===== src/rtl/ram_loader.sv =====
// ---------------------------------------------------------------------------
// ram_loader
//   Bulk-load engine placed in front of ram_4k. Accepts a byte stream over a
//   valid/ready handshake, packs byte pairs into 16-bit words (high byte
//   first) and writes them to consecutive RAM addresses starting at a
//   programmable base. Used to preload data memory before the CPU is
//   released from reset.
//
// Ports
//   clock       in   system clock, all state changes on the rising edge
//   reset       in   synchronous active-high reset, highest priority
//   start       in   begin a load (only looked at while idle)
//   base_addr   in   first RAM address written, latched with start
//   word_count  in   number of words to write, latched with start
//   byte_in     in   stream data
//   byte_valid  in   byte_in holds a valid byte
//   byte_ready  out  loader accepts a byte this cycle
//   ram_in      out  write data to ram_4k
//   ram_addr    out  address to ram_4k
//   ram_load    out  write enable to ram_4k (one cycle per word)
//   busy        out  load in progress
//   done        out  one-cycle pulse at the end of a load
//
// Every output is a flop; nothing combinational reaches an output port.
// ---------------------------------------------------------------------------
module ram_loader #(
  parameter int ADDR_WIDTH  = 12,
  parameter int COUNT_WIDTH = 13
) (
  input  logic                   clock,
  input  logic                   reset,
  input  logic                   start,
  input  logic [ADDR_WIDTH-1:0]  base_addr,
  input  logic [COUNT_WIDTH-1:0] word_count,
  input  logic [7:0]             byte_in,
  input  logic                   byte_valid,
  output logic                   byte_ready,
  output logic [15:0]            ram_in,
  output logic [ADDR_WIDTH-1:0]  ram_addr,
  output logic                   ram_load,
  output logic                   busy,
  output logic                   done
);

  typedef enum logic [2:0] {
    S_IDLE,
    S_HIGH,
    S_LOW,
    S_WRITE,
    S_DONE
  } state_e;

  state_e                 state_q;
  logic [ADDR_WIDTH-1:0]  addr_q;
  logic [COUNT_WIDTH-1:0] remaining_q;
  logic [7:0]             high_byte_q;
  logic                   byte_ready_q;
  logic [15:0]            ram_in_q;
  logic [ADDR_WIDTH-1:0]  ram_addr_q;
  logic                   ram_load_q;
  logic                   busy_q;
  logic                   done_q;

  // byte_ready_q is only set in HIGH/LOW, so this is the handshake itself.
  logic byte_accept;
  assign byte_accept = byte_valid & byte_ready_q;

  // Outputs are declared one cycle ahead: each transition loads the output
  // flops with the values belonging to the state being entered.
  // NOTE: all state here uses non-blocking assignments so every flop samples
  // the pre-edge value of every other flop, regardless of statement order.
  always_ff @(posedge clock) begin
    if (reset) begin
      state_q      <= S_IDLE;
      addr_q       <= '0;
      remaining_q  <= '0;
      high_byte_q  <= '0;
      byte_ready_q <= 1'b0;
      ram_in_q     <= '0;
      ram_addr_q   <= '0;
      ram_load_q   <= 1'b0;
      busy_q       <= 1'b0;
      done_q       <= 1'b0;
    end else begin
      // Single-cycle strobes; re-asserted only by the transitions below.
      ram_load_q <= 1'b0;
      done_q     <= 1'b0;

      case (state_q)
        S_IDLE: begin
          if (start) begin
            addr_q      <= base_addr;
            remaining_q <= word_count;
            busy_q      <= 1'b1;
            if (word_count == '0) begin
              state_q <= S_DONE;
              done_q  <= 1'b1;
            end else begin
              state_q      <= S_HIGH;
              byte_ready_q <= 1'b1;
            end
          end
        end

        S_HIGH: begin
          if (byte_accept) begin
            high_byte_q <= byte_in;
            state_q     <= S_LOW;
          end
        end

        S_LOW: begin
          if (byte_accept) begin
            ram_in_q     <= {high_byte_q, byte_in};
            ram_addr_q   <= addr_q;
            ram_load_q   <= 1'b1;
            byte_ready_q <= 1'b0;
            state_q      <= S_WRITE;
          end
        end

        S_WRITE: begin
          // The address counter wraps naturally at 2^ADDR_WIDTH.
          addr_q      <= addr_q + ADDR_WIDTH'(1);
          remaining_q <= remaining_q - COUNT_WIDTH'(1);
          if (remaining_q == COUNT_WIDTH'(1)) begin
            state_q <= S_DONE;
            done_q  <= 1'b1;
          end else begin
            state_q      <= S_HIGH;
            byte_ready_q <= 1'b1;
          end
        end

        S_DONE: begin
          state_q <= S_IDLE;
          busy_q  <= 1'b0;
        end

        default: begin
          state_q      <= S_IDLE;
          byte_ready_q <= 1'b0;
          busy_q       <= 1'b0;
        end
      endcase
    end
  end

  assign byte_ready = byte_ready_q;
  assign ram_in     = ram_in_q;
  assign ram_addr   = ram_addr_q;
  assign ram_load   = ram_load_q;
  assign busy       = busy_q;
  assign done       = done_q;

endmodule


===== config.mk =====
export PLATFORM = ihp-sg13g2
export DESIGN_NAME = ram_loader
export DESIGN_NICKNAME = d
export VERILOG_FILES = /design/src/rtl/ram_loader.sv
export SDC_FILE = /design/constraint.sdc
export NUM_CORES = 1
export LEC_CHECK = 0
export BUFFER_PORTS_ARGS = -buffer_cell sg13g2_buf_2
export CORE_UTILIZATION = 60
export DETAILED_ROUTE_END_ITERATION = 6
export GPL_ROUTABILITY_DRIVEN = 1
export PLACE_DENSITY = 0.86
export SETUP_SLACK_MARGIN = 0.2
export SYNTH_ARGS = -nofsm -noshare
export SYNTH_HDL_FRONTEND = slang
export SYNTH_SLANG_ARGS = --single-unit
export TNS_END_PERCENT = 1

===== constraint.sdc =====
create_clock -name clock -period 2.2 [get_ports clock]
set_clock_uncertainty 0.2 [all_clocks]
set_input_delay 0 -clock clock [delete_from_list [all_inputs] [get_ports clock]]
set_output_delay 0 -clock clock [all_outputs]
set_load 0.005 [all_outputs]

== Word level (Yosys, flattened, before mapping) ==
Index checks and enable logic that the tools add are counted.

* Equality and inequality tests: 10
* Reduce and logical (&&, ||, !) cells: 12
* Multiplexer cells: 22
* Bitwise operators: 4
* Add/subtract/negate cells: 2

{| class="wikitable"
|+ Operator list
! kind !! number
|-
| $pmux 13 s2 || 1
|-
| $pmux 12 s2 || 1
|-
| $mux 3 || 5
|-
| $eq 13x1->1 const B || 1
|-
| $logic_not 13->1 || 1
|-
| $mux 13 || 1
|-
| $sub 13x1->13 const B || 1
|-
| $add 12x1->12 const B || 1
|-
| $mux 12 || 1
|-
| $pmux 3 s4 || 1
|-
| $ne 2x2->1 const B || 5
|-
| $mux 1 || 9
|-
| $reduce_and 2->1 || 4
|-
| $eq 3x2->1 const B || 2
|-
| $reduce_and 5->1 || 1
|-
| $pmux 1 s2 || 2
|-
| $pmux 1 s4 || 1
|-
| $reduce_or 2->1 || 2
|-
| $eq 3x1->1 const B || 1
|-
| $eq 3x3->1 const B || 1
|-
| $logic_not 3->1 || 1
|-
| $not 1->1 || 3
|-
| $reduce_and 3->1 || 1
|-
| $reduce_or 3->1 || 1
|-
| 2 further kinds || 2
|}

* Register bits after elaboration: 68
* Output and inout bits: 32
* Logic and storage cells: 60

== Longest topological paths before layout ==
Gate-level depths: netlist (run 1).

* Depth in word-level cells: 4
* Mapped depth: 7

== Worst setup path after synthesis (run 1) ==
No wires, ideal clock.

* Kind: flip-flop to flip-flop
* Start point: register remaining_q[5]
* End point: register remaining_q[12]
* Setup slack: 952 ps
* Cell stages (with the launch flop): 6
* Required time: 1878 ps
* Arrival time: 925 ps
* Library setup time: 122 ps
* Cells stage by stage: dfrbpq_1 > or3_1 > or4_1 > nor4_2 > mux2_1 > a21oi_1

* Longest elaborated chain between the ends: 2

{| class="wikitable"
|+ Ends and longest elaborated chain
! what !! RTL line !! source
|-
| start: declaration || 55 || <nowiki>logic [COUNT_WIDTH-1:0] remaining_q;</nowiki>
|-
| start signal: assignment || 93 || <nowiki>remaining_q <= word_count;</nowiki>
|-
| start signal: assignment || 125 || <nowiki>remaining_q <= remaining_q - COUNT_WIDTH'(1);</nowiki>
|-
| $sub 13x1->13 || 125 ||
|-
| $pmux 13 s2 || 89 || <nowiki>case (state_q)</nowiki>
|}

No other way between the ends.
A chain may end at the register's enable or synchronous reset.

== Worst setup path after layout (run 1) ==
* Start point: input port word_count[7]
* End point: register done_q (netlist: done)

* Longest elaborated chain between the ends: 4

{| class="wikitable"
|+ Ends and longest elaborated chain
! what !! RTL line !! source
|-
| start: declaration || 34 || <nowiki>input logic [COUNT_WIDTH-1:0] word_count,</nowiki>
|-
| $logic_not 13->1 || 95 || <nowiki>if (word_count == '0) begin</nowiki>
|-
| $mux 1 || 95 ||
|-
| $mux 1 || 91 || <nowiki>if (start) begin</nowiki>
|-
| $pmux 1 s2 || 89 ||
|-
| end signal: assignment || 83 || <nowiki>done_q <= 1'b0;</nowiki>
|-
| end signal: assignment || 87 || <nowiki>done_q <= 1'b0;</nowiki>
|-
| end signal: assignment || 97 || <nowiki>done_q <= 1'b1;</nowiki>
|-
| end: declaration || 62 || <nowiki>logic done_q;</nowiki>
|}

No other way between the ends.

==> results of run 1 <==
-- layout make-up --
type	count	area, µm²
Clock inverter	12	65.3
Timing Repair Buffer	143	1590
Tie cell	68	494
Multi-Input combinational cell	289	2690
Inverter	7	38.1
Sequential cell	68	3330
Fill cell	342	1440
Clock buffer	17	392
-- cells in the final DEF, fill, tap and decap left out, drive strengths merged, types with 3 or more instances in the layout --
cell type	instances
a221oi	5
nand4	3
nor3	15
tiehi	68
nand3b	7
a22oi	8
nand3	4
nand2b	9
nor2	29
o21ai	12
a21oi	63
or2	4
nand2	91
nor4	14
inv	19
or3	3
dlygate4sd3	47
buf	113
and2	7
mux2	6
nor2b	5
dfrbpq	68
-- through the flow --
step           hold slack [ns]  instance area (µm²)
6_report                0.0382                 8600
4_1_cts                 0.0185                 8600
5_1_grt                 0.0159                 8600
3_5_place_dp           -0.0471                 7380
2_1_floorplan          -0.0988                 6810
3_3_place_gp           -0.0550                 7380
-- power groups by stage --
stage          sequential [mW]  clock (mW)  combinational, mW
2_1_floorplan             1.76           0              0.124
3_3_place_gp              1.77           0              0.170
3_5_place_dp              1.77           0              0.175
4_1_cts                   1.75       0.928              0.220
5_1_grt                   1.75       0.976              0.252
6_report                  1.75       0.913              0.229
-- sequential cells by signal, summed over array words and instances, names as in the netlist --
name	count
addr_q	12
busy	1
ram_load	1
ram_addr	12
done	1
ram_in	16
state_q	3
byte_ready	1
high_byte_q	8
remaining_q	13
-- worst paths after layout --
path                          startpoint                        to  depth (start not counted)
max                        word_count[7]           done$_SDFF_PP0_                          9
min                         base_addr[7]    addr_q[7]$_SDFFE_PP0P_                          4
max reg2reg  remaining_q[5]$_SDFFE_PP0P_   state_q[2]$_SDFFE_PP0P_                          5
min reg2reg     ram_addr[2]$_SDFFE_PP0P_  ram_addr[2]$_SDFFE_PP0P_                          2
-- kinds of logic after synthesis --
group,synth area share [%]
compound gates,13.8
flops,52.7
buf+inv,4.59
simple gates,27.1
mux,1.72
other cells,0.115
-- repair_timing --
action	4_1_cts	5_1_grt
endpoints found under the setup margin	0	0
hold buffers	47	0
hold endpoints to repair	56	0
-- per-layer routing --
layer / global-route usage (%) / vias to the layer above / part of all wire (%)
Metal2: 29.1 / 1631 / 54
Metal5: 0 / - / 0
Metal1: - / 1753 / -
Metal4: 0.634 / 0 / 7.3
Metal3: 13.8 / 158 / 38
-- worst min-delay path: stages --
cell and delay, ns:
dlygate4sd3_1 0.36, buf_2 0.08, nor2_1 0.06, nor4_1 0.04
==> reports/results.tsv, run 1 <==
metric	value	unit
non-filler cells, final	604	
Clock Path Buffers	2	
status	complete, but fails checks	
slowest stage delay, CP	0.40	ns
largest net degree at the start of global routing	17	
Logic pwr share	7.9	%
sequential area share after synthesis	52.7	%
Area Growth Syn to Fin	36.1	%
minimum clock period	1.80	ns
Post-Syn Instances	386	
Synth area leaders	dfrbpq_1 53%, nand2_1 10%, a21oi_1 8.9%, nor2_1 3.0%, buf_8 1.9%	
YS warnings	1	
Layout Utilization	85.6	%
Tightest Hold Check Type	input port to flop	
Worst-Margin Slew	0.369	ns
Yosys top cell area share	52.7	%
final setup TNS	0	ns
kind of critical path	input port to flop	
Core Region	10000	µm²
synth cell count leaders	90 x nand2_1, 68 x dfrbpq_1, 62 x a21oi_1	
share of layout cells above drive strength 1	17.2	%
Max-slew headroom	85.3	%
Pint	2.40	mW
Worst VDD drop	4.37	mV
final worst-path cycle share	81.8	%
CTS tree	done	
CP delay by family, top	buffers and inverters	
power density over the cells	336	nW/µm²
CTS Root Cell	buf_4	
GR Overflow Total	0	
CP max FO	2	
CTS resizes	0	
Post-CTS Setup Inserts	0	
critical path startpoint category	input port	
first-pass GRT wire length	22600	µm
Final Max Slew Viols	0	
Die X	138	µm
dpl cells	528	
CP max-delay cell	dlygate4sd3_1	
IO Port Bufs	68	
clock sink total	68	
via/cell ratio	5.86	
via count	3542	
Placer Congestion	0.484	
WL Metal2	7600	µm
# nets final	631	
initial antenna violation count	0	
# DRC	0	
Top Ports	69	
CP Data Arrival Time	1.80	ns
ant diodes	0	
DRT Pass-1 Iters	4	
main flop type after synthesis	dfrbpq_1	
initial drt markers	416	
die area	18900	µm²
H-Tree Depth	4	
most frequent CP cell	dlygate4sd3_1	
synthesized area per cell	16.4	µm²
Fin. Hold Viols	0	
Starting Density	62.9	%
Synth cell types	34	
wire per inst	23.2	µm
Achievable Freq	0.555	GHz
Leak	158	nW
Detail Route Metal3 WL	5360	µm
worst reg-to-reg setup slack	0.49	ns
failing checks	fanout limit	
unrepaired setup endpoints after global routing	no	
Die Y	138	µm
max-fanout violation count	1	
WP data required	2.20	ns
standard-cell row count	26	
worst setup margin	0.400	ns
Final Setup Violations	0	
Pwr Total	2.89	mW
later-pin clock latency in the skew report	0.32	ns
Sw Share	17.1	%
clock slew at reported path FFs	0.03	ns
critical path capture point type	flop	
setup slack at placement	0.630	ns
tap cells	0	
Yosys reg bits	68	
Metal4 wire length	1020	µm
clock group share of total power	31.5	%
area leader, netlist	dfrbpq_1	
maximum capacitance violations	0	
Seq pwr share	60.6	%
Final ANT Viol Nets	0	
count leader, synth	nand2_1	
CTS buffer count	17	
vias in the first global route	3500	
Crit path buffers/inverters	4	
GR Util All Layers	10.4	%
dpl hpwl	9730	µm
Post-Syn Area	6320	µm²
P_sw	0.496	mW
final wirelength	14000	µm
CP Cell Sequence	dlygate4sd3_1 > buf_2 > nor2_1 > dlygate4sd3_1 > nand4_1 > nor4_1 > nand2_1 > dlygate4sd3_1 > a21oi_1	
No activity file was read; power rests on OpenSTA's default activity.
==> run 2: changes to the inputs <==
--- a/config.mk
+++ b/config.mk
@@ -6,10 +6,10 @@
 export NUM_CORES = 1
 export LEC_CHECK = 0
 export BUFFER_PORTS_ARGS = -buffer_cell sg13g2_buf_2
-export CORE_UTILIZATION = 60
+export CORE_UTILIZATION = 51
 export DETAILED_ROUTE_END_ITERATION = 6
 export GPL_ROUTABILITY_DRIVEN = 1
-export PLACE_DENSITY = 0.86
+export PLACE_DENSITY = 0.77
 export SETUP_SLACK_MARGIN = 0.2
 export SYNTH_ARGS = -nofsm -noshare
 export SYNTH_HDL_FRONTEND = slang
==> constraint.sdc (replaced) <==
create_clock -name clock -period 1.55 [get_ports clock]
set_clock_uncertainty 0.2 [all_clocks]
set_input_delay 0 -clock clock [delete_from_list [all_inputs] [get_ports clock]]
set_output_delay 0 -clock clock [all_outputs]
set_load 0.005 [all_outputs]
==> reports/results.tsv, run 2 (synthesized netlist as in run 1, its figures left out) <==
metric	value	unit
hold_sp	byte_in[3]	
max-fanout violation count	1	
ant diodes	0	
Clock Path Buffers	2	
CP max FO	3	
# nets final	639	
CTS tree	done	
non-filler cells, final	612	
dpl cells	537	
H-Tree Depth	4	
final instance area	8690	µm²
GR Util All Layers	8.71	%
Top Ports	69	
Hold EP	high_byte_q[3]$_SDFFE_PP0P_	
IO Port Bufs	68	
final setup TNS	0	ns
most frequent cells in the layout	90 x nand2_1, 70 x buf_2, 68 x dfrbpq_1, 68 x tiehi, 62 x a21oi_1	
power density over the cells	473	nW/µm²
Max-slew headroom	86.3	%
CTS buffer count	17	
largest net degree at the start of global routing	17	
final wirelength	13000	µm
Die Y	146	µm
standard-cell row count	29	
Core Region	12200	µm²
clock sink total	68	
worst setup margin	0.149	ns
Reg-to-Reg End	ram_in[4]$_SDFFE_PP0P_	
Tightest Hold Check Type	input port to flop	
Final Setup Violations	0	
first-pass GRT wire length	21500	µm
CP delay by family, top	simple AND/OR/NAND/NOR gates	
Worst VDD drop	7.82	mV
Placer Congestion	0.505	
Worst-Margin Slew	0.343	ns
most common cell after layout, fill and taps aside	nand2_1	
Starting Density	52.0	%
kind of critical path	input port to flop	
wire per inst	21.3	µm
CP Cell Sequence	buf_2 > dlygate4sd3_1 > nor4_1 > nand4_1 > nor4_1 > nand2_1 > a21oi_1	
share of layout cells above drive strength 1	17.8	%
WP data required	1.55	ns
critical path startpoint category	input port	
most frequent CP cell	nor4_1	
initial drt markers	264	
GR Overflow Total	0	
CTS Root Cell	buf_4	
later-pin clock latency in the skew report	0.33	ns
maximum capacitance violations	0	
minimum clock period	1.40	ns
Die X	146	µm
critical path capture point type	flop	
worst reg-to-reg setup slack	0.15	ns
initial antenna violation count	0	
max reg flops	16	
R2R depth	5	
unrepaired setup endpoints after global routing	yes	
vias in the first global route	3432	
via count	3344	
slowest stage delay, CP	0.40	ns
tap cells	0	
clock slew at reported path FFs	0.03	ns
die area	21400	µm²
via/cell ratio	5.46	
Crit path buffers/inverters	2	
Fillers	569	
Final ANT Viol Nets	0	
CP Data Arrival Time	1.40	ns
Fin. Hold Viols	0	
setup slack at placement	0.136	ns
Leak	272	nW
Area Growth Syn to Fin	37.5	%
dpl hpwl	9480	µm
# DRC	0	
DP Area	7500	µm²
hold depth	4	
Final Max Slew Viols	0	
FF-to-FF Start	state_q[2]$_SDFFE_PP0P_	
failing checks	fanout limit	
DRT Pass-1 Iters	4	
final worst-path cycle share	90.4	%
Achievable Freq	0.714	GHz
status	complete, but fails checks	
CP max-delay cell	dlygate4sd3_1	
Crit path depth	7	
==> run 2: how the worst max path moves through the flow <==
stage	startpoint	end	slack (ns)
finish	word_count[10]	done$_SDFF_PP0_	0.15
global route	word_count[11]	state_q[2]$_SDFFE_PP0P_	0.04
global placement	state_q[1]$_SDFFE_PP0P_	remaining_q[4]$_SDFFE_PP0P_	0.17
floorplan	remaining_q[5]$_SDFFE_PP0P_	remaining_q[12]$_SDFFE_PP0P_	0.30
detailed placement	state_q[1]$_SDFFE_PP0P_	remaining_q[4]$_SDFFE_PP0P_	0.14
CTS	byte_ready$_SDFFE_PP0P_	ram_in[15]$_SDFFE_PP0P_	0.13
==> run 2: timing repair <==
| item | 4_1_cts | 5_1_grt |
|---|---|---|
| cloned | 0 | 0 |
| pin swaps | 0 | 1 |
| hold buffers | 43 | 0 |
| gates resized for setup | 1 | 0 |
| hold endpoints to repair | 56 | 0 |
| setup buffers | 0 | 3 |
| setup endpoints to repair | 33 | 59 |
==> run 2: layer usage <==
metal | global-route usage (%) | vias to the layer above | wire [µm]
Metal3 | 12.3 | 112 | 5120
Metal5 | 0 | - | 0
Metal4 | 0 | 0 | 657
Metal1 | - | 1760 | -
Metal2 | 24.0 | 1472 | 7260
==> run 2: cell type report <==
| cell class | count | area [µm²] | share of cell area (%) |
|---|---|---|---|
| inverters | 7 | 38.1 | 0.438 |
| tie cells | 68 | 494 | 5.68 |
| flip-flops and latches | 68 | 3330 | 38.3 |
| multi-input cells | 289 | 2700 | 31.1 |
| clock buffers | 17 | 392 | 4.51 |
| repair buffers | 151 | 1670 | 19.2 |
| clock inverters | 12 | 65.3 | 0.751 |
==> run 2: worst min-delay path: stages <==
cell and delay [ns]:
dlygate4sd3_1 0.36, buf_2 0.08, nand2_1 0.03, a21oi_1 0.05
==> run 2: power by group <==
group	switching (mW)	internal [mW]	total (mW)
Sequential	0.0388	2.45	2.49
Combinational	0.163	0.166	0.329
Clock	0.495	0.800	1.29
==> run 2: stage by stage <==
step / hold WS (ns) / utilization, % / power (mW)
floorplan: -0.0988 / - / 2.67
global placement: -0.0209 / 61.7 / 2.75
detailed placement: -0.0192 / 61.7 / 2.76
CTS: 0.0132 / 71.3 / 4.13
global route: 0.00210 / 71.5 / 4.26
finish: 0.0284 / 71.5 / 4.11
==> run 3: changes to the inputs <==
--- a/config.mk
+++ b/config.mk
@@ -6,10 +6,10 @@
 export NUM_CORES = 1
 export LEC_CHECK = 0
 export BUFFER_PORTS_ARGS = -buffer_cell sg13g2_buf_2
-export CORE_UTILIZATION = 51
+export CORE_UTILIZATION = 56
 export DETAILED_ROUTE_END_ITERATION = 6
 export GPL_ROUTABILITY_DRIVEN = 1
-export PLACE_DENSITY = 0.77
+export PLACE_DENSITY = 0.81
 export SETUP_SLACK_MARGIN = 0.2
 export SYNTH_ARGS = -nofsm -noshare
 export SYNTH_HDL_FRONTEND = slang
==> constraint.sdc (replaced) <==
create_clock -name clock -period 1.6 [get_ports clock]
set_clock_uncertainty 0.2 [all_clocks]
set_input_delay 0 -clock clock [delete_from_list [all_inputs] [get_ports clock]]
set_output_delay 0 -clock clock [all_outputs]
set_load 0.005 [all_outputs]
==> reports/results.tsv, run 3 (synthesized netlist as in run 1, its figures left out) <==
metric	value	unit
max reg flops	16	
final instance area	8640	µm²
Worst VDD drop	6.27	mV
kind of critical path	flop to flop	
final worst-path cycle share	86.8	%
R2R depth	6	
H-Tree Depth	4	
Die X	141	µm
critical path capture point type	flop	
tap cells	0	
standard-cell row count	27	
minimum clock period	1.39	ns
Worst-Margin Slew	0.327	ns
unrepaired setup endpoints after global routing	yes	
power density over the cells	462	nW/µm²
CP Capture Point	remaining_q[5]$_SDFFE_PP0P_	
IO Port Bufs	68	
first-pass GRT wire length	21000	µm
setup slack at placement	0.177	ns
max-fanout violation count	1	
via count	3381	
CTS tree	done	
wire per inst	21.6	µm
Area Growth Syn to Fin	36.6	%
Final ANT Viol Nets	0	
Fillers	451	
Starting Density	58.7	%
die area	20000	µm²
Achievable Freq	0.720	GHz
GR Overflow Total	0	
DP Area	7450	µm²
most common cell after layout, fill and taps aside	nand2_1	
final setup TNS	0	ns
worst reg-to-reg setup slack	0.21	ns
hold slack	0.0268	ns
failing checks	fanout limit	
DRT Pass-1 Iters	4	
status	complete, but fails checks	
dpl hpwl	9570	µm
# nets final	636	
CP max FO	7	
via/cell ratio	5.55	
Final Setup Violations	0	
worst setup margin	0.211	ns
Fin. Hold Viols	0	
CP startpoint	state_q[2]$_SDFFE_PP0P_	
vias in the first global route	3328	
Leak	191	nW
clock slew at reported path FFs	0.03	ns
# DRC	0	
maximum capacitance violations	0	
later-pin clock latency in the skew report	0.33	ns
Top Ports	69	
Tightest Hold Check Type	input port to flop	
Final Max Slew Viols	0	
Max-slew headroom	86.9	%
hold depth	3	
share of layout cells above drive strength 1	19.2	%
Placer Congestion	0.497	
most frequent cells in the layout	90 x nand2_1, 74 x buf_2, 68 x dfrbpq_1, 68 x tiehi, 62 x a21oi_1	
ant diodes	0	
non-filler cells, final	609	
dpl cells	532	
Die Y	141	µm
clock sink total	68	
WP data required	1.58	ns
CTS Root Cell	buf_4	
initial drt markers	269	
largest net degree at the start of global routing	17	
Reg-to-Reg End	remaining_q[5]$_SDFFE_PP0P_	
final wirelength	13200	µm
critical path startpoint category	flop	
CP Data Arrival Time	1.37	ns
CTS buffer count	17	
Clock Path Buffers	2	
FF-to-FF Start	state_q[2]$_SDFFE_PP0P_	
Core Region	10800	µm²
initial antenna violation count	0	
GR Util All Layers	9.20	%
==> run 3: cell types whose count changed in the layout (fill, tap and decap cells not counted), sizes merged <==
cell and change:
buf +3, dlygate4sd3 -6
==> run 3: per-stage QoR <==
step	power [mW]	util [%]
2_1_floorplan	2.59	-
3_3_place_gp	2.66	69.1
3_5_place_dp	2.67	69.1
4_1_cts	3.99	78.9
5_1_grt	4.12	80.1
6_report	3.99	80.1
==> run 3: timing repair <==
action	4_1_cts	5_1_grt
setup endpoints to repair	18	47
setup buffers	1	10
hold buffers	36	1
pin swaps	1	3
gates cloned	0	0
resized for setup	0	5
hold endpoints to repair	49	5
==> run 3: power breakdown <==
group	internal, mW	switching [mW]	total (mW)
Clock	0.775	0.485	1.26
Combinational	0.156	0.163	0.319
Sequential	2.37	0.0372	2.41
Total	3.30	0.685	3.99
==> run 3: worst min-delay path by stage <==
| stage | from | end | slack, ns |
|---|---|---|---|
| floorplan | byte_in[7] | high_byte_q[7]$_SDFFE_PP0P_ | -0.1 |
| global placement | byte_in[5] | high_byte_q[5]$_SDFFE_PP0P_ | -0.02 |
| detailed placement | byte_in[6] | high_byte_q[6]$_SDFFE_PP0P_ | -0.02 |
| CTS | start | state_q[2]$_SDFFE_PP0P_ | -0.31 |
| global route | reset | remaining_q[12]$_SDFFE_PP0P_ | 0.02 |
| finish | reset | remaining_q[12]$_SDFFE_PP0P_ | 0.03 |
==> run 3: worst max-delay path: stages (launching register included) <==
cell	delay (ns)
dfrbpq_1	0.24
nand3b_1	0.12
buf_2	0.13
nor3_2	0.15
or2_2	0.15
o21ai_1	0.07
a221oi_1	0.17
==> run 3: layout make-up <==
cell class                 count  area, µm²  share of cell area [%]
sequential                    68       3330                    38.6
clock buffer                  17        392                    4.54
inverter                       7       38.1                   0.441
timing repair buffer         148       1590                    18.4
tie                           68        494                    5.71
clock inverter                12       65.3                   0.756
multi-input combinational    289       2730                    31.6
==> run 3: layer usage <==
metal	wire (µm)	GRT usage [%]	vias to the layer above
Metal5	0	0	-
Metal2	7510	25.7	1529
Metal4	521	0	0
Metal1	-	-	1756
Metal3	5120	12.7	96
